--- src/rtl/bnn_pkg.sv ---
// rtl/bnn_pkg.sv - shared types and constants for the BNN accelerator
// Purpose: state encoding and image geometry shared by the sequencer and
// every layer datapath.
// Contents: IMG_DIM, NUM_FILTERS, ADDR_W, state_t.
package bnn_pkg;

  localparam int IMG_DIM     = 28;
  localparam int NUM_FILTERS = 8;
  localparam int ADDR_W      = 5;

  typedef enum logic [2:0] {
    IDLE    = 3'd0,
    LOAD    = 3'd1,
    LAYER_1 = 3'd2,
    LAYER_2 = 3'd3,
    LAYER_3 = 3'd4
  } state_t;

endpackage

--- src/rtl/bnn_sequencer_if.sv ---
// rtl/bnn_sequencer_if.sv - pixel load and result handshake bundle
// Purpose: groups the serial pixel stream, image-buffer write port and the
// result handshake of the sequencer.
// Signals: pix_valid/pix_ready (pixel strobe), pix_wr_en/pix_row/pix_col
// (image buffer write), result/result_valid/result_ack (classification).
// Modports: master = sequencer side, slave = environment side.
interface bnn_sequencer_if;
  import bnn_pkg::*;

  logic              pix_valid;
  logic              pix_ready;
  logic              pix_wr_en;
  logic [ADDR_W-1:0] pix_row;
  logic [ADDR_W-1:0] pix_col;
  logic [3:0]        result;
  logic              result_valid;
  logic              result_ack;

  modport master (
    input  pix_valid, result_ack,
    output pix_ready, pix_wr_en, pix_row, pix_col, result, result_valid
  );

  modport slave (
    output pix_valid, result_ack,
    input  pix_ready, pix_wr_en, pix_row, pix_col, result, result_valid
  );

endinterface

--- src/rtl/bnn_load_addr.sv ---
// rtl/bnn_load_addr.sv - row/column address counter for the image load
// Purpose: walks the image buffer column-first, wrapping the column at
// IMG_DIM-1 and then advancing the row.
// Ports: clk, rst_n (sync, active-low), clr (back to (0,0)), inc (advance),
// row/col (current address), last (address is (IMG_DIM-1, IMG_DIM-1)).
module bnn_load_addr
  import bnn_pkg::ADDR_W;
#(
  parameter int IMG_DIM = 28
) (
  input  logic              clk,
  input  logic              rst_n,
  input  logic              clr,
  input  logic              inc,
  output logic [ADDR_W-1:0] row,
  output logic [ADDR_W-1:0] col,
  output logic              last
);

  localparam logic [ADDR_W-1:0] MAX_IDX = ADDR_W'(IMG_DIM - 1);

  logic [ADDR_W-1:0] r_row;
  logic [ADDR_W-1:0] r_col;

  always_ff @(posedge clk) begin
    if (!rst_n || clr) begin
      r_row <= '0;
      r_col <= '0;
    end else if (inc) begin
      if (r_col == MAX_IDX) begin
        r_col <= '0;
        r_row <= (r_row == MAX_IDX) ? '0 : r_row + ADDR_W'(1);
      end else begin
        r_col <= r_col + ADDR_W'(1);
      end
    end
  end

  assign row  = r_row;
  assign col  = r_col;
  assign last = (r_row == MAX_IDX) && (r_col == MAX_IDX);

endmodule

--- src/rtl/bnn_sequencer.sv ---
// rtl/bnn_sequencer.sv - frame sequencer for the three-layer BNN
// Purpose: loads one IMG_DIM x IMG_DIM image, then steps the layer datapaths
// LAYER_1..LAYER_3, captures the class and guards each layer with a watchdog.
// Ports: clk, rst_n (sync, active-low), start, abort, state (to layers),
// layer_rst_n (first-cycle clear to layers), l1/l2/l3_done (sticky flags),
// class_in, busy, error, bus (pixel stream, buffer write, result handshake).
module bnn_sequencer
  import bnn_pkg::state_t, bnn_pkg::IDLE, bnn_pkg::LOAD,
         bnn_pkg::LAYER_1, bnn_pkg::LAYER_2, bnn_pkg::LAYER_3;
#(
  parameter int IMG_DIM = bnn_pkg::IMG_DIM,
  parameter int TIMEOUT = 4095
) (
  input  logic                   clk,
  input  logic                   rst_n,
  input  logic                   start,
  input  logic                   abort,
  output state_t                 state,
  output logic                   layer_rst_n,
  input  logic                   l1_done,
  input  logic                   l2_done,
  input  logic                   l3_done,
  input  logic [3:0]             class_in,
  output logic                   busy,
  output logic                   error,
  bnn_sequencer_if.master        bus
);

  // Last watchdog value at which the layer still gets a chance to finish;
  // this bounds the stay in any layer state to exactly TIMEOUT cycles.
  localparam logic [11:0] WD_LAST = 12'(TIMEOUT - 1);

  state_t      r_state;
  logic        r_layer_rst_n;
  logic        r_error;
  logic        r_result_valid;
  logic [3:0]  r_result;
  logic [11:0] r_wdog;

  logic        w_clr;
  logic        w_inc;
  logic        w_last;
  logic        w_first;
  logic        w_done;
  logic        w_timeout;
  logic [4:0]  w_row;
  logic [4:0]  w_col;

  assign w_clr = (r_state == IDLE) && start;
  assign w_inc = (r_state == LOAD) && bus.pix_valid;

  bnn_load_addr #(.IMG_DIM(IMG_DIM)) u_load_addr (
    .clk   (clk),
    .rst_n (rst_n),
    .clr   (w_clr),
    .inc   (w_inc),
    .row   (w_row),
    .col   (w_col),
    .last  (w_last)
  );

  // layer_rst_n is low only in the entry cycle of a layer, so it doubles as
  // the "first cycle" marker used to drop a stale done from the last frame.
  assign w_first = !r_layer_rst_n;

  always_comb begin
    w_done = 1'b0;
    case (r_state)
      LAYER_1: w_done = l1_done;
      LAYER_2: w_done = l2_done;
      LAYER_3: w_done = l3_done;
      default: w_done = 1'b0;
    endcase
    w_done = w_done && !w_first;
  end

  assign w_timeout = (r_wdog == WD_LAST);

  always_ff @(posedge clk) begin
    if (!rst_n) begin
      r_state        <= IDLE;
      r_layer_rst_n  <= 1'b0;
      r_error        <= 1'b0;
      r_result_valid <= 1'b0;
      r_result       <= 4'd0;
      r_wdog         <= 12'd0;
    end else begin
      r_layer_rst_n <= 1'b1;
      if (bus.result_ack) begin
        r_result_valid <= 1'b0;
      end
      case (r_state)
        IDLE: begin
          if (start) begin
            r_state        <= LOAD;
            r_error        <= 1'b0;
            r_result_valid <= 1'b0;
          end
        end
        LOAD: begin
          if (abort) begin
            r_state <= IDLE;
          end else if (w_inc && w_last) begin
            r_state       <= LAYER_1;
            r_layer_rst_n <= 1'b0;
            r_wdog        <= 12'd0;
          end
        end
        LAYER_1, LAYER_2, LAYER_3: begin
          r_wdog <= r_wdog + 12'd1;
          if (abort) begin
            r_state <= IDLE;
          end else if (w_done) begin
            if (r_state == LAYER_3) begin
              // A capture overrides an ack seen on the same edge.
              r_result       <= class_in;
              r_result_valid <= 1'b1;
              r_state        <= IDLE;
            end else begin
              r_state       <= (r_state == LAYER_1) ? LAYER_2 : LAYER_3;
              r_layer_rst_n <= 1'b0;
              r_wdog        <= 12'd0;
            end
          end else if (w_timeout) begin
            r_error <= 1'b1;
            r_state <= IDLE;
          end
        end
        default: r_state <= IDLE;
      endcase
    end
  end

  assign state            = r_state;
  assign layer_rst_n      = r_layer_rst_n;
  assign busy             = (r_state != IDLE);
  assign error            = r_error;
  assign bus.pix_ready    = (r_state == LOAD);
  assign bus.pix_wr_en    = rst_n && w_inc;
  assign bus.pix_row      = w_row;
  assign bus.pix_col      = w_col;
  assign bus.result       = r_result;
  assign bus.result_valid = r_result_valid;

endmodule

--- src/flat_wrapper.sv ---
// flat-port wrapper written by rule: the top's interface ports become plain ports
module bnn_sequencer_flat import bnn_pkg::state_t, bnn_pkg::IDLE, bnn_pkg::LOAD,
         bnn_pkg::LAYER_1, bnn_pkg::LAYER_2, bnn_pkg::LAYER_3;
#(
  parameter int IMG_DIM = bnn_pkg::IMG_DIM,
  parameter int TIMEOUT = 4095
)
  (clk, rst_n, start, abort, state, layer_rst_n, l1_done, l2_done, l3_done, class_in, busy, error, bus_pix_valid, bus_result_ack, bus_pix_ready, bus_pix_wr_en, bus_pix_row, bus_pix_col, bus_result, bus_result_valid);
  bnn_sequencer_if bus_i ();
  input  logic clk;
  input  logic rst_n;
  input  logic start;
  input  logic abort;
  output state_t state;
  output logic layer_rst_n;
  input  logic l1_done;
  input  logic l2_done;
  input  logic l3_done;
  input  logic [3:0] class_in;
  output logic busy;
  output logic error;
  input wire logic [$bits(bus_i.pix_valid)-1:0] bus_pix_valid;
  input wire logic [$bits(bus_i.result_ack)-1:0] bus_result_ack;
  output wire logic [$bits(bus_i.pix_ready)-1:0] bus_pix_ready;
  output wire logic [$bits(bus_i.pix_wr_en)-1:0] bus_pix_wr_en;
  output wire logic [$bits(bus_i.pix_row)-1:0] bus_pix_row;
  output wire logic [$bits(bus_i.pix_col)-1:0] bus_pix_col;
  output wire logic [$bits(bus_i.result)-1:0] bus_result;
  output wire logic [$bits(bus_i.result_valid)-1:0] bus_result_valid;
  assign bus_i.pix_valid = bus_pix_valid;
  assign bus_i.result_ack = bus_result_ack;
  assign bus_pix_ready = bus_i.pix_ready;
  assign bus_pix_wr_en = bus_i.pix_wr_en;
  assign bus_pix_row = bus_i.pix_row;
  assign bus_pix_col = bus_i.pix_col;
  assign bus_result = bus_i.result;
  assign bus_result_valid = bus_i.result_valid;
  bnn_sequencer #(.IMG_DIM(IMG_DIM), .TIMEOUT(TIMEOUT)) u_core (.clk(clk), .rst_n(rst_n), .start(start), .abort(abort), .state(state), .layer_rst_n(layer_rst_n), .l1_done(l1_done), .l2_done(l2_done), .l3_done(l3_done), .class_in(class_in), .busy(busy), .error(error), .bus(bus_i));
endmodule
--- config.mk ---
export PLATFORM = ihp-sg13g2
export DESIGN_NAME = bnn_sequencer_flat
export DESIGN_NICKNAME = d
export VERILOG_FILES = /design/src/rtl/bnn_pkg.sv /design/src/rtl/bnn_sequencer_if.sv /design/src/rtl/bnn_load_addr.sv /design/src/rtl/bnn_sequencer.sv /design/src/flat_wrapper.sv
export SDC_FILE = /design/constraint.sdc
export NUM_CORES = 1
export LEC_CHECK = 0
export BUFFER_PORTS_ARGS = -buffer_cell sg13g2_buf_2
export CORE_ASPECT_RATIO = 1.5
export CORE_MARGIN = 25
export CORE_UTILIZATION = 56
export DETAILED_ROUTE_END_ITERATION = 7
export PLACE_DENSITY = 0.81
export RECOVER_POWER = 100
export SYNTH_ARGS = -nofsm -noshare
export SYNTH_HDL_FRONTEND = slang
export SYNTH_SLANG_ARGS = --single-unit
export TNS_END_PERCENT = 100
--- constraint.sdc ---
create_clock -name clk -period 1.4 [get_ports clk]
set_input_delay 0.28 -clock clk [delete_from_list [all_inputs] [get_ports clk]]
set_output_delay 0.28 -clock clk [all_outputs]
set_load 0.1 [all_outputs]
--- ihp-sg13g2_excerpts/config.mk ---
# Excerpt of ihp-sg13g2/config.mk
# A value set with ?= is a default, which the design's own settings replace.
export DONT_USE_CELLS += \
sg13g2_lgcp_1 \
sg13g2_sighold \
sg13g2_slgcp_1 \
sg13g2_dfrbp_2
export IO_PLACER_V ?= Metal2
export IO_PLACER_H ?= Metal3
export CORE_MARGIN ?= 17.5
export PLACE_DENSITY ?= 0.65
export MIN_ROUTING_LAYER    ?= Metal2
export MAX_ROUTING_LAYER    ?= Metal5
--- ihp-sg13g2_excerpts/tech.lef ---
# Excerpt of ihp-sg13g2/lef/sg13g2_tech.lef
LAYER Metal1
  TYPE ROUTING ;
  DIRECTION HORIZONTAL ;
  PITCH 0.42 ;
  WIDTH 0.16 ;
END Metal1
LAYER Metal2
  TYPE ROUTING ;
  DIRECTION VERTICAL ;
  PITCH 0.48 ;
  WIDTH 0.20 ;
END Metal2
LAYER Metal3
  TYPE ROUTING ;
  DIRECTION HORIZONTAL ;
  PITCH 0.42 ;
  WIDTH 0.20 ;
END Metal3
LAYER Metal4
  TYPE ROUTING ;
  DIRECTION VERTICAL ;
  PITCH 0.48 ;
  WIDTH 0.20 ;
END Metal4
LAYER Metal5
  TYPE ROUTING ;
  DIRECTION HORIZONTAL ;
  PITCH 0.42 ;
  WIDTH 0.20 ;
END Metal5
# Excerpt of ihp-sg13g2/lef/sg13g2_stdcell.lef
SITE CoreSite
  CLASS CORE ;
  SIZE 0.48 BY 3.78 ;
END CoreSite
--- ihp-sg13g2_excerpts/setRC.tcl ---
# Excerpt of ihp-sg13g2/setRC.tcl
# kohm/um and pF/um, for estimates until the routed wires are extracted.
set_layer_rc -layer Metal2 -resistance 2.53519E-03 -capacitance 1.69121E-04
set_layer_rc -layer Metal3 -resistance 1.54329E-03 -capacitance 1.82832E-04
set_layer_rc -layer Metal4 -resistance 6.31424E-04 -capacitance 1.66454E-04
set_layer_rc -layer Metal5 -resistance 6.84051E-04 -capacitance 8.57431E-05
set_wire_rc -signal -resistance 2.07259E-03 -capacitance 1.73072E-04
set_wire_rc -clock -resistance 2.48603E-03 -capacitance 1.44812E-04
--- ihp-sg13g2_excerpts/cells.lib ---
/* An excerpt, not the whole library; the values are those that the flow read. Cells: for some kinds
   of gate, the type with the most total area after synthesis of the first run. It also covers part
   of the worst setup path after layout of the first run. Delay tables are given for some arcs of
   that path, cut to the rows and columns near its slews and loads. Everything else is left out. */
/* ihp-sg13g2/lib/sg13g2_stdcell_typ_1p20V_25C.lib */
library (sg13g2_stdcell_typ_1p20V_25C) {
  delay_model : table_lookup;
  capacitive_load_unit (1,pf);
  leakage_power_unit : "1pW";
  time_unit : "1ns";
  voltage_unit : "1V";
  nom_temperature : 25;
  nom_voltage : 1.2;
  operating_conditions (sg13g2_stdcell_typ_1p20V_25C) {
    process : 1;
    temperature : 25;
    voltage : 1.2;
  }
  lu_table_template (TIMING_DELAY_7x7ds1) {
    variable_1 : input_net_transition;
    variable_2 : total_output_net_capacitance;
  }
  cell (sg13g2_a21oi_1) {
    area : 9.072;
    cell_leakage_power : 114.477;
    pin (Y) {
      direction : "output";
      function : "!((A1*A2)+B1)";
    }
    pin (A1) {
      direction : "input";
      capacitance : 0.00301392;
      rise_capacitance : 0.00298592;
      fall_capacitance : 0.00304192;
    }
    pin (A2) {
      direction : "input";
      capacitance : 0.00304949;
      rise_capacitance : 0.00309582;
      fall_capacitance : 0.00300316;
    }
    pin (B1) {
      direction : "input";
      capacitance : 0.00287829;
      rise_capacitance : 0.0029488;
      fall_capacitance : 0.00280779;
    }
  }
  cell (sg13g2_and2_2) {
    area : 10.8864;
    pin (X) {
      direction : "output";
      function : "(A*B)";
      timing () {
        related_pin : "B";
        timing_sense : positive_unate;
        timing_type : combinational;
        cell_rise (TIMING_DELAY_7x7ds1) {
          index_1 ("0.0186, 0.0966, 0.174");
          index_2 ("0.001, 0.0468, 0.078");
          values ( \
            "0.0863817, 0.164218, 0.208246", \
            "0.119986, 0.198528, 0.24261", \
            "0.144608, 0.224905, 0.269037" \
          );
        }
      }
    }
    pin (A) {
      direction : "input";
      capacitance : 0.00253864;
      rise_capacitance : 0.00254264;
      fall_capacitance : 0.00253463;
    }
    pin (B) {
      direction : "input";
      capacitance : 0.00255322;
      rise_capacitance : 0.00261141;
      fall_capacitance : 0.00249503;
    }
  }
  cell (sg13g2_buf_16) {
    area : 45.36;
    pin (X) {
      direction : "output";
      function : "A";
      timing () {
        related_pin : "A";
        timing_sense : positive_unate;
        timing_type : combinational;
        cell_rise (TIMING_DELAY_7x7ds1) {
          index_1 ("0.0186, 0.0966");
          index_2 ("0.001, 0.3744, 0.624");
          values ( \
            "0.0559696, 0.129942, 0.174003", \
            "0.09361, 0.168776, 0.212744" \
          );
        }
      }
    }
    pin (A) {
      direction : "input";
      capacitance : 0.0170499;
      rise_capacitance : 0.0173358;
      fall_capacitance : 0.016764;
    }
  }
  cell (sg13g2_dfrbpq_1) {
    area : 48.9888;
    cell_leakage_power : 510.516;
    pin (Q) {
      direction : "output";
      function : "IQ";
    }
    pin (CLK) {
      direction : "input";
      capacitance : 0.00276968;
      rise_capacitance : 0.00296935;
      fall_capacitance : 0.00253673;
    }
    pin (D) {
      direction : "input";
      capacitance : 0.00141962;
      rise_capacitance : 0.00140953;
      fall_capacitance : 0.00142972;
    }
    pin (RESET_B) {
      direction : "input";
      capacitance : 0.00508666;
      rise_capacitance : 0.00509659;
      fall_capacitance : 0.00507838;
    }
    ff (IQ,IQN) {
      clear : "RESET_B'";
      clocked_on : "CLK";
      next_state : "D";
    }
  }
  cell (sg13g2_dfrbpq_2) {
    area : 50.8032;
    pin (Q) {
      direction : "output";
      function : "IQ";
      timing () {
        related_pin : "CLK";
        timing_sense : non_unate;
        timing_type : rising_edge;
        cell_fall (TIMING_DELAY_7x7ds1) {
          index_1 ("0.0186, 0.0966");
          index_2 ("0.001, 0.0468, 0.078");
          values ( \
            "0.166796, 0.229169, 0.264228", \
            "0.204373, 0.266674, 0.301771" \
          );
        }
      }
    }
    pin (CLK) {
      direction : "input";
      capacitance : 0.00277906;
      rise_capacitance : 0.00297907;
      fall_capacitance : 0.00254571;
    }
    pin (D) {
      direction : "input";
      capacitance : 0.00142328;
      rise_capacitance : 0.00141333;
      fall_capacitance : 0.00143324;
    }
    pin (RESET_B) {
      direction : "input";
      capacitance : 0.00513072;
      rise_capacitance : 0.00514108;
      fall_capacitance : 0.00512209;
    }
    ff (IQ,IQN) {
      clear : "RESET_B'";
      clocked_on : "CLK";
      next_state : "D";
    }
  }
  cell (sg13g2_mux2_1) {
    area : 18.144;
    cell_leakage_power : 246.339;
    pin (X) {
      direction : "output";
      function : "(!S*A0)+(S*A1)";
    }
    pin (A0) {
      direction : "input";
      capacitance : 0.00278055;
      rise_capacitance : 0.00282301;
      fall_capacitance : 0.00273808;
    }
    pin (A1) {
      direction : "input";
      capacitance : 0.00288461;
      rise_capacitance : 0.0029269;
      fall_capacitance : 0.00284232;
    }
    pin (S) {
      direction : "input";
      capacitance : 0.00505031;
      rise_capacitance : 0.00509659;
      fall_capacitance : 0.00500403;
    }
  }
  cell (sg13g2_nand2_1) {
    area : 7.2576;
    cell_leakage_power : 81.2456;
    pin (Y) {
      direction : "output";
      function : "!(A*B)";
    }
    pin (A) {
      direction : "input";
      capacitance : 0.00288593;
      rise_capacitance : 0.00292764;
      fall_capacitance : 0.00284422;
    }
    pin (B) {
      direction : "input";
      capacitance : 0.00297812;
      rise_capacitance : 0.00309603;
      fall_capacitance : 0.0028602;
    }
  }
  cell (sg13g2_nand2b_2) {
    area : 14.5152;
    pin (Y) {
      direction : "output";
      function : "!(!A_N*B)";
      timing () {
        related_pin : "A_N";
        timing_sense : positive_unate;
        timing_type : combinational;
        cell_fall (TIMING_DELAY_7x7ds1) {
          index_1 ("0.0186, 0.0966, 0.174");
          index_2 ("0.001, 0.0468, 0.078");
          values ( \
            "0.0842136, 0.188233, 0.254974", \
            "0.122387, 0.226631, 0.293458", \
            "0.148539, 0.254066, 0.320917" \
          );
        }
      }
    }
    pin (A_N) {
      direction : "input";
      capacitance : 0.00219968;
      rise_capacitance : 0.00223209;
      fall_capacitance : 0.00216728;
    }
    pin (B) {
      direction : "input";
      capacitance : 0.00561566;
      rise_capacitance : 0.00570838;
      fall_capacitance : 0.00552294;
    }
  }
  cell (sg13g2_nor3_2) {
    area : 16.3296;
    pin (Y) {
      direction : "output";
      function : "!(A+B+C)";
      timing () {
        related_pin : "B";
        timing_sense : negative_unate;
        timing_type : combinational;
        cell_rise (TIMING_DELAY_7x7ds1) {
          index_1 ("0.0966, 0.174");
          index_2 ("0.001, 0.0468");
          values ( \
            "0.0892436, 0.298488", \
            "0.103805, 0.324675" \
          );
        }
      }
    }
    pin (A) {
      direction : "input";
      capacitance : 0.00575969;
      rise_capacitance : 0.00569391;
      fall_capacitance : 0.00582547;
    }
    pin (B) {
      direction : "input";
      capacitance : 0.0057518;
      rise_capacitance : 0.00575015;
      fall_capacitance : 0.00575344;
    }
    pin (C) {
      direction : "input";
      capacitance : 0.00557185;
      rise_capacitance : 0.00574315;
      fall_capacitance : 0.00540054;
    }
  }
  cell (sg13g2_o21ai_1) {
    area : 9.072;
    cell_leakage_power : 126.64;
    pin (Y) {
      direction : "output";
      function : "!((A1+A2)*B1)";
    }
    pin (A1) {
      direction : "input";
      capacitance : 0.00337155;
      rise_capacitance : 0.00346418;
      fall_capacitance : 0.00327892;
    }
    pin (A2) {
      direction : "input";
      capacitance : 0.0033406;
      rise_capacitance : 0.00352754;
      fall_capacitance : 0.00315366;
    }
    pin (B1) {
      direction : "input";
      capacitance : 0.00320963;
      rise_capacitance : 0.00329962;
      fall_capacitance : 0.00311964;
    }
  }
}
# == Use of the excerpt's cells after synthesis of the first run ==
# synth_cells_by_type
cell_type,n,area_um2
dfrbpq_1,32,1567.6
a21oi_1,17,154.2
nand2_1,21,152.4
o21ai_1,15,136.1
mux2_1,7,127.0
nand2b_2,1,14.5
types not in the excerpt (27),125,1208.0
all cells,218,3359.9

# == Slew, load and delay along the final worst setup path of the first run ==
# Extracted parasitics: loads include the wires, and delays are computed at the effective capacitance, not at the whole load.
# layout_launch
kind,reg2out
launch_clk_at_ns,0.2215
# layout_arcs
cell_type,arc,edges,input_wire_delay_ns,in_slew_ns,output_load_pF,cell_delay_ns
dfrbpq_2,CLK to Q,rise to fall,0.0000,0.0393,0.0208,0.2036
nand2b_2,A_N to Y,fall to fall,0.0002,0.0444,0.0318,0.1665
nor3_2,B to Y,fall to rise,0.0008,0.1126,0.0188,0.1744
and2_2,B to X,rise to rise,0.0001,0.1527,0.0185,0.1682
buf_16,A to X,rise to rise,0.0002,0.0559,0.1044,0.0936
# layout_capture
t_arrival_ns,1.0312
required_ns,1.1200
setup_slack_ns,0.0888

==> flow_metrics.env, run 1 <==
export IMPL_status="finished, final reports clean"
export IMPL_r2r_end="u_core.state[0]$_SDFFE_PN0P_"
export IMPL_synthesis_area_mm2=0.00336
export IMPL_nNetsFinal=320
export IMPL_finalNonFillerCells=312
export IMPL_route_detailed_drc=0
export IMPL_crit_path_start="u_core.state[2]$_SDFFE_PN0P_"
export IMPL_drv_slew=0
export IMPL_crit_end="bus_pix_wr_en"
export IMPL_routed_wl_mm=6.77
export IMPL_core_area_mm2=0.00566
export IMPL_rr_worst_depth=4
export IMPL_crit_type="register to output pin"
export IMPL_worst_slew_pin_slew_ns=0.431
export IMPL_fin_skew_ns=0.00874
export IMPL_synth_top_area_cell="dfrbpq_1"
export IMPL_antenna_found_initial=0
export IMPL_grtUsageTotal=0.0600
export IMPL_drt_iter0_markers=171
export IMPL_first_pass_iters=4
export IMPL_numCtsBuffers=9
export IMPL_grt_pass1_wl_mm=10.8
export IMPL_holdWs_ns=0.271
export IMPL_min_period_over_period=0.937
export IMPL_root_buffer="buf_4"
export IMPL_crit_path_end_kind="output pin"
export IMPL_ys_seq_elements=32
export IMPL_start_kind="register"
export IMPL_hold_class="input pin to register"
export IMPL_detail_route_antenna_nets=0
export IMPL_netlist_instances=218
export IMPL_critPathArrivalTime_ns=1.03
export IMPL_area_delta_synth_final_pct=24.6
export IMPL_r2r_slack_ns=0.11
export IMPL_cts_clk_slew_worst_paths_ns=0.04
export IMPL_io_pins=36
export IMPL_placed_area_mm2=0.00400
export IMPL_grt_max_degree=9
export IMPL_num_vias=1801
export IMPL_io_buffers=35
export IMPL_h_tree_depth=3
export IMPL_clock_path_buffers=2
export IMPL_design_area_mm2=0.00419
export IMPL_cp_required_ns=1.12
export IMPL_fanout_violations=0
export IMPL_r2r_start="u_core.r_wdog[6]$_SDFFE_PN0P_"
export IMPL_postCtsHoldBufs=0
export IMPL_via_per_inst=5.77
export IMPL_max_freq_ghz=0.763
export IMPL_setup_viol=0
export IMPL_dieArea_mm2=0.0164
export IMPL_p_per_area_mw_per_mm2=479
export IMPL_cts_tree="done"
export IMPL_die_y_um=145
export IMPL_grt_pass1_vias=1731
export IMPL_synth_area_leaders="dfrbpq_1, a21oi_1, nand2_1"
export IMPL_yosysWarnings=1
export IMPL_gp_congestion=0.520
export IMPL_tapcell_inserted=0
export IMPL_dp_cells=291
export IMPL_drive_gt1_frac=0.141
export IMPL_ir_drop_uv=3690
export IMPL_path_max_fanout=6
export IMPL_max_slew_margin_rel=0.828
export IMPL_synth_top_area_share=0.467
export IMPL_clock_latency_ns=0.23
export IMPL_maxCapViolCount=0
export IMPL_initial_core_util=0.594
export IMPL_clock_sinks=32
export IMPL_rows=24
export IMPL_antenna_cells_inserted=0
export IMPL_place_hpwl_mm=5.33
export IMPL_p_leak_nw=108
export IMPL_finalCriticalPeriod_ns=1.31
export IMPL_fillCellCount=293
export IMPL_wl_per_cell_um=21.7
export IMPL_grt_ovfl_total=0
export IMPL_yosysSeqAreaShare=0.467
export IMPL_synthDistinctLibCells=33
export IMPL_postSynthAreaPerCell_um2=15.4
export IMPL_hold_violations=0
export IMPL_die_x_um=113
==> power by group <==
part	internal, mW	switching [mW]
clock	0.291	0.231
sequential	1.25	0.00987
combinational	0.0637	0.161
total	1.60	0.402
==> flip-flops by register name (all words and copies together) (netlist names) <==
register                 cells
u_core.bus.result            4
u_core.u_load_addr.col       5
u_core.bus.result_valid      1
u_core.state                 3
u_core.layer_rst_n           1
u_core.error                 1
u_core.r_wdog               12
u_core.u_load_addr.row       5
==> metal layers <==
| layer | global-route usage | routed length (um) |
|---|---|---|
| Metal5 | 0 | 7 |
| Metal4 | 0 | 237 |
| Metal3 | 0.0800 | 2480 |
| Metal2 | 0.169 | 4040 |
==> Yosys cell counts <==
master and n:
nand2b_2 1, a21oi_1 17, nand2_2 1, nand3b_1 2
a22oi_1 11, nand2_1 21, xnor2_1 3, buf_2 1
and3_1 1, nand2b_1 3, tiehi 1, buf_8 2
nor4_2 1, nand3_1 7, dfrbpq_1 32, and4_1 1
inv_1 16, nand4_1 12, and2_1 9, or3_1 1
buf_1 8, nor2_1 13, a21o_1 2, nor4_1 3
nor2b_1 7, buf_4 1, a221oi_1 2, nor3_1 11
mux2_1 7, or4_1 2, xor2_1 2, o21ai_1 15
or2_1 2
==> area by class of cell <==
type                            count  area [um^2]  share of cell area
Tie cell                           32          232              0.0555
Multi-Input combinational cell    157         1580               0.378
Clock buffer                       16          181              0.0433
Inverter                           16         88.9              0.0212
Timing Repair Buffer               59          517               0.123
Sequential cell                    32         1590               0.379
==> stage by stage <==
stage | worst slack, ns | utilization | power [mW] | TNS [ns]
final | 0.0888 | 0.740 | 2.01 | 0
after global routing | -0.00477 | 0.740 | 2.08 | -0.00477
after CTS | 0.0743 | 0.740 | 2.01 | 0
after detailed placement | 0.0781 | 0.706 | 1.49 | 0
after global placement | 0.103 | 0.706 | 1.49 | 0
after floorplan | 0.00164 | - | 1.43 | 0
==> worst min-delay path by stage <==
stage | from | end | slack (ns) | cells past startpoint
6_report | bus_result_ack | u_core.bus.result_valid$_SDFF_PN0_ | 0.27 | 4
5_1_grt | bus_result_ack | u_core.bus.result_valid$_SDFF_PN0_ | 0.25 | 4
4_1_cts | bus_result_ack | u_core.bus.result_valid$_SDFF_PN0_ | 0.26 | 4
3_5_place_dp | u_core.r_wdog[10]$_SDFFE_PN0P_ | u_core.r_wdog[10]$_SDFFE_PN0P_ | 0.30 | 1
3_3_place_gp | u_core.bus.result_valid$_SDFF_PN0_ | u_core.bus.result_valid$_SDFF_PN0_ | 0.29 | 2
2_1_floorplan | u_core.r_wdog[10]$_SDFFE_PN0P_ | u_core.r_wdog[10]$_SDFFE_PN0P_ | 0.28 | 1
==> critical path, stage by stage (launching register included) <==
cell      delay [ns]
dfrbpq_2        0.20
nand2b_2        0.17
nor3_2          0.17
and2_2          0.17
buf_16          0.09
==> cells by family (layout without fill, tap and decap cells) <==
logic type             after synthesis  in the layout  share of synthesized area
XOR/XNOR                             5              5                     0.0216
multiplexers                         7              7                     0.0378
flip-flops                          32             32                      0.467
AND/OR/NAND/NOR                     98             98                      0.269
AO/OA/AOI/OAI                       47             47                      0.138
buffers and inverters               28             91                     0.0643
other                                1             32                    0.00216
==> cells in the final DEF, fill, tap and decap left out, types with 7 or more instances in the layout <==
master    Yosys  routed
buf_1         8      48
dfrbpq_1     32      22
buf_2         1      15
a21oi_1      17      17
dfrbpq_2      0      10
o21ai_1      15      15
and2_1        9       8
nand3_1       7       7
buf_4         1      10
mux2_1        7       7
nor2_1       13      12
nor3_1       11      10
nand2_1      21      21
a22oi_1      11      11
inv_1        16      15
tiehi         1      32
nand4_1      12      12
nor2b_1       7       7
==> timing repair <==
action                                  in CTS  in global routing
resized for setup                            1                  0
setup buffers                                0                  5
hold endpoints to repair                     0                  0
pin swaps                                    0                  1
endpoints found under the setup margin       1                  1
gates cloned                                 0                  0
Power figures use the tool's default switching activity.
==> run 2: changes to the inputs <==
- clock period: 1.4 -> 1.5 ns (I/O delays scaled with it)
==> run 2 against run 1 <==
  * Clock power shrank 9.0%
  * Sequential cell count is the same
  * Highest routed layer unchanged
  * Clock skew shrank 0.0048 ns
  * Final area shrank 1.6%
  * Power shrank 7.8%
  * Sequential share of layout area grew 0.41 points
  * Utilization shrank 1.2 points
  * Non-clock buffer count is the same
==> flow_metrics.env, run 2 (same netlist as run 1, synthesis figures left out) <==
export IMPL_setup_viol=0
export IMPL_power_frac_comb=0.108
export IMPL_crit_type="register to output pin"
export IMPL_seqCellArea_mm2=0.00158
export IMPL_min_period_over_period=0.911
export IMPL_critPathArrivalTime_ns=1.07
export IMPL_route_detailed_drc=0
export IMPL_regMostFlops="u_core.r_wdog"
export IMPL_switching_share=0.199
export IMPL_initial_core_util=0.594
export IMPL_die_y_um=145
export IMPL_via_per_inst=5.75
export IMPL_grt_ovfl_total=0
export IMPL_clock_sinks=32
export IMPL_drt_iter0_markers=107
export IMPL_drv_slew=0
export IMPL_sequentialPowerShare=0.635
export IMPL_maxCapViolCount=0
export IMPL_antenna_cells_inserted=0
export IMPL_hold_violations=0
export IMPL_cp_required_ns=1.20
export IMPL_crit_path_end_kind="output pin"
export IMPL_min_from="bus_result_ack"
export IMPL_detail_route_antenna_nets=0
export IMPL_dp_slack_ns=0.104
export IMPL_path_max_fanout=5
export IMPL_p_sw_uw=369
export IMPL_grt_pass1_vias=1631
export IMPL_p_leak_nw=111
export IMPL_finalCriticalPeriod_ns=1.37
export IMPL_io_buffers=35
export IMPL_clock_path_buffers=2
export IMPL_routed_wl_mm=6.67
export IMPL_numCtsBuffers=9
export IMPL_max_freq_ghz=0.732
export IMPL_finish_utilization=0.728
export IMPL_cts_tree="done"
export IMPL_layout_commonest_cell="buf_1"
export IMPL_io_pins=36
export IMPL_h_tree_depth=3
export IMPL_root_buffer="buf_4"
export IMPL_area_delta_synth_final_pct=22.6
export IMPL_setup_ws_ns=0.134
export IMPL_gp_congestion=0.523
export IMPL_wl_per_cell_um=21.4
export IMPL_ir_drop_uv=5320
export IMPL_rows=24
export IMPL_worst_slew_pin_slew_ns=0.432
export IMPL_antenna_found_initial=0
export IMPL_first_pass_iters=4
export IMPL_clock_latency_ns=0.22
export IMPL_multi_input_area_mm2=0.00158
export IMPL_clockPowerShare=0.257
export IMPL_start_kind="register"
export IMPL_grtUsageTotal=0.0603
export IMPL_p_int_mw=1.48
export IMPL_fanout_violations=0
export IMPL_core_area_mm2=0.00566
export IMPL_tns_ns=0
export IMPL_die_x_um=113
export IMPL_p_per_area_mw_per_mm2=449
export IMPL_largest_reg_flops=12
export IMPL_max_slew_margin_rel=0.828
export IMPL_place_hpwl_mm=5.39
export IMPL_crit_path_start="u_core.state[2]$_SDFFE_PN0P_"
export IMPL_fin_skew_ns=0.00398
export IMPL_fillCellCount=288
export IMPL_rsz0062_at_grt="false"
export IMPL_tapcell_inserted=0
export IMPL_finalNonFillerCells=311
export IMPL_num_vias=1788
export IMPL_r2r_start="u_core.state[2]$_SDFFE_PN0P_"
export IMPL_cts_clk_slew_worst_paths_ns=0.04
export IMPL_dp_cells=296
export IMPL_status="finished, final reports clean"
export IMPL_nNetsFinal=320
export IMPL_drive_gt1_frac=0.116
export IMPL_mostFrequentLayoutCells="buf_1, tiehi, dfrbpq_1, nand2_1, a21oi_1"
export IMPL_hold_class="input pin to register"
export IMPL_grt_pass1_wl_mm=10.6
export IMPL_grt_max_degree=9
export IMPL_dieArea_mm2=0.0164
export IMPL_holdWs_ns=0.287
[run 2: cell count changes in the layout (fill, tap and decap cells not counted)]
cell | before | now
dfrbpq_1 | 22 | 27
buf_16 | 1 | 0
buf_8 | 1 | 0
inv_2 | 1 | 0
nor2_2 | 1 | 0
nor2_1 | 12 | 13
inv_1 | 15 | 16
buf_4 | 10 | 11
dfrbpq_2 | 10 | 5
[run 2: what timing repair did]
item / 4_1_cts / 5_1_grt
setup endpoints to repair: 0 / 1
hold buffers: 0 / 0
hold endpoints to repair: 0 / 0
setup buffers: 0 / 0
gates resized for setup: 0 / 2
[run 2: path summary, 6_finish.rpt]
kind              cells after the start                            endpoint  slack, ns
setup / recovery                      5                       bus_pix_wr_en       0.13
hold / removal                        4  u_core.bus.result_valid$_SDFF_PN0_       0.29
setup reg to reg                      7       u_core.r_wdog[7]$_SDFFE_PN0P_       0.15
hold reg to reg                       2  u_core.bus.result_valid$_SDFF_PN0_       0.30
[run 2: layout make-up]
class,count,area share
inverter,16,0.0211
tie,32,0.0564
sequential,32,0.383
multi-input combinational,157,0.383
clock buffer,15,0.0423
timing repair buffer,59,0.114
[run 2: layer usage]
layer	vias to the layer above	global-route usage	wire, um	share of wire
Metal2	790	0.183	4060	0.61
Metal4	2	0	292	0.044
Metal1	942	-	-	-
Metal3	54	0.0702	2290	0.34
Metal5	-	0	23	0.0034
[run 2: worst max-delay path: stages (launching register included)]
cell and delay, ns:
dfrbpq_2 0.20, nand2b_2 0.13, buf_1 0.14, nor3_2 0.09, and2_2 0.13, buf_4 0.16
[run 2: per-stage QoR]
stage               instance area, um^2  total power, mW
floorplan                          3600             1.33
global placement                   3970             1.38
detailed placement                 3970             1.39
CTS                                4150             1.86
global route                       4120             1.92
finish                             4120             1.85
[run 2: power groups by stage]
stage	Combinational, mW	Clock [mW]	Sequential [mW]
6_report	0.200	0.475	1.17
5_1_grt	0.216	0.532	1.17
4_1_cts	0.200	0.489	1.17
3_5_place_dp	0.200	0	1.19
3_3_place_gp	0.197	0	1.19
2_1_floorplan	0.113	0	1.22
==> run 3: changes to the inputs <==
- ABC_AREA: default -> 1
==> run 3 against run 2 <==
  * Non-clock buffer count is 16 lower
  * Via count is 3.3% lower
  * Synthesized cell count increased by 13%
  * Critical endpoint unchanged
  * Largest cell class unchanged
==> flow_metrics.env, run 3 <==
export IMPL_dieArea_mm2=0.0163
export IMPL_clock_latency_ns=0.22
export IMPL_setup_viol=0
export IMPL_grt_pass1_wl_mm=10.4
export IMPL_drv_slew=0
export IMPL_num_vias=1729
export IMPL_layout_commonest_cell="nand2_1"
export IMPL_initial_core_util=0.590
export IMPL_synthDistinctLibCells=25
export IMPL_holdWs_ns=0.271
export IMPL_cts_tree="done"
export IMPL_via_per_inst=5.15
export IMPL_io_buffers=35
export IMPL_path_max_fanout=7
export IMPL_ir_drop_uv=7890
export IMPL_grt_max_degree=9
export IMPL_clock_path_buffers=2
export IMPL_fin_skew_ns=0.0103
export IMPL_hold_class="input pin to register"
export IMPL_grtUsageTotal=0.0598
export IMPL_ys_seq_elements=32
export IMPL_clockPowerShare=0.176
export IMPL_tns_ns=0
export IMPL_finalCriticalPeriod_ns=1.40
export IMPL_core_area_mm2=0.00562
export IMPL_r2r_end="u_core.r_wdog[7]$_SDFFE_PN0P_"
export IMPL_route_detailed_drc=0
export IMPL_io_pins=36
export IMPL_gp_congestion=0.510
export IMPL_sequentialPowerShare=0.484
export IMPL_power_frac_comb=0.339
export IMPL_worst_slew_pin_slew_ns=0.436
export IMPL_worst_path_buf_inv=3
export IMPL_rows=24
export IMPL_synth_top_area_cell="dfrbpq_1"
export IMPL_rsz0062_at_grt="false"
export IMPL_crit_path_end_kind="output pin"
export IMPL_total_power_mw=2.74
export IMPL_p_sw_uw=972
export IMPL_synth_area_leaders="dfrbpq_1, nand2_1, nor2_1"
export IMPL_hold_violations=0
export IMPL_fillCellCount=318
export IMPL_min_from="class_in[0]"
export IMPL_die_y_um=144
export IMPL_first_pass_iters=4
export IMPL_hold_end="u_core.bus.result[0]$_SDFFE_PN0P_"
export IMPL_antenna_found_initial=0
export IMPL_max_slew_margin_rel=0.826
export IMPL_regMostFlops="u_core.r_wdog"
export IMPL_yosysSeqAreaShare=0.473
export IMPL_path_delay_family="buffers and inverters"
export IMPL_crit_type="register to output pin"
export IMPL_maxCapViolCount=0
export IMPL_postSynthAreaPerCell_um2=13.4
export IMPL_place_hpwl_mm=5.25
export IMPL_grt_pass1_vias=1602
export IMPL_yosysWarnings=1
export IMPL_whs_path_depth=3
export IMPL_r2r_start="u_core.u_load_addr.col[0]$_SDFFE_PP0P_"
export IMPL_crit_chain="inv_4 -> nor2_2 -> nand3_1 -> buf_1 -> nor2_1 -> buf_2"
export IMPL_min_period_over_period=0.933
export IMPL_ctsResizeCount=0
export IMPL_start_kind="register"
export IMPL_synth_top_area_share=0.473
export IMPL_wl_per_cell_um=19.1
export IMPL_design_area_mm2=0.00406
export IMPL_tapcell_inserted=0
export IMPL_p_per_area_mw_per_mm2=674
export IMPL_drt_iter0_markers=120
export IMPL_cts_clk_slew_worst_paths_ns=0.04
export IMPL_r2r_slack_ns=0.16
export IMPL_worst_path_max_delay_cell="dfrbpq_2"
export IMPL_rr_worst_depth=11
export IMPL_drive_gt1_frac=0.119
export IMPL_cpPeakStageDelay_ns=0.23
export IMPL_netlist_instances=247
export IMPL_clock_sinks=32
export IMPL_root_buffer="buf_4"
export IMPL_status="finished, final reports clean"
export IMPL_detail_route_antenna_nets=0
export IMPL_area_delta_synth_final_pct=22.6
export IMPL_cp_required_ns=1.20
export IMPL_fanout_violations=0
export IMPL_mostFrequentLayoutCells="nand2_1, nor2_1, buf_1, tiehi, dfrbpq_1"
export IMPL_largest_reg_flops=12
export IMPL_cts_setup_buffers=0
export IMPL_synth_main_ff_cell="dfrbpq_1"
export IMPL_placed_area_mm2=0.00393
export IMPL_numCtsBuffers=9
export IMPL_synth_most_common_cell="nand2_1"
export IMPL_h_tree_depth=3
export IMPL_switching_share=0.355
export IMPL_postCtsHoldBufs=0
export IMPL_nNetsFinal=344
export IMPL_critPathArrivalTime_ns=1.10
export IMPL_routed_wl_mm=6.41
export IMPL_synthesis_area_mm2=0.00331
export IMPL_antenna_cells_inserted=0
export IMPL_p_int_mw=1.76
export IMPL_synth_commonest_cells="nand2_1, nor2_1, dfrbpq_1"
export IMPL_die_x_um=113
export IMPL_max_freq_ghz=0.715
export IMPL_p_leak_nw=104
export IMPL_grt_ovfl_total=0
-- run 3: cell types whose count changed after synthesis, moves of 7 or more --
cell     change
a22oi_1     -11
nand4_1     -12
nor2_1      +30
and2_1       -8
o21ai_1      -7
mux2_1       -7
buf_1        -7
nand3_1     +11
inv_1       +10
nand2_1     +31
-- run 3: cell families after synthesis --
kind of cell    share of synthesized area
simple gates                        0.390
flops                               0.473
buf+inv                            0.0504
compound gates                     0.0712
xor+xnor                           0.0131
other cells                       0.00219
-- run 3: worst min-delay path: cells and delay by family --
kind                   cells  cell delay [ns]
buffers and inverters      1             0.06
AND/OR/NAND/NOR            2             0.10
-- run 3: power by group through the flow --
stage / clock [mW] / combinational (mW) / sequential, mW
CTS: 0.495 / 0.946 / 1.33
global route: 0.543 / 1.00 / 1.33
global placement: 0 / 0.935 / 1.34
detailed placement: 0 / 0.941 / 1.34
finish: 0.483 / 0.928 / 1.33
floorplan: 0 / 0.548 / 1.51
-- run 3: worst max path at each step --
stage	startpoint	cells past startpoint	slack [ns]	to
after global routing	u_core.state[0]$_SDFFE_PN0P_	6	0.003	bus_pix_wr_en
after global placement	u_core.state[2]$_SDFFE_PN0P_	9	0.18	u_core.r_wdog[0]$_SDFFE_PN0P_
after floorplan	u_core.state[0]$_SDFFE_PN0P_	9	-0.32	u_core.r_wdog[7]$_SDFFE_PN0P_
after CTS	u_core.state[0]$_SDFFE_PN0P_	6	0.08	bus_pix_wr_en
after detailed placement	u_core.state[2]$_SDFFE_PN0P_	9	0.17	u_core.bus.result[2]$_SDFFE_PN0P_
final	u_core.state[0]$_SDFFE_PN0P_	6	0.10	bus_pix_wr_en
-- run 3: area by class of cell --
cell class	instances	area (um^2)	share of cell area
clock buffer	16	181	0.0447
multi-input combinational	185	1580	0.388
inverter	28	160	0.0393
timing repair buffer	43	339	0.0835
tie	32	232	0.0572
sequential	32	1570	0.387
-- run 3: per-layer routing --
metal	track usage	up-vias	routed length, um
Metal5	0	-	0
Metal4	0	0	226
Metal3	0.0661	54	2000
Metal2	0.186	724	4190
Metal1	-	951	-
-- run 3: stage by stage --
step	util	cells	setup slack (ns)
after global routing	0.723	336	0.00285
after CTS	0.731	336	0.0812
after floorplan	-	278	-0.319
after detailed placement	0.699	320	0.175
after global placement	0.699	320	0.180
final	0.723	336	0.101
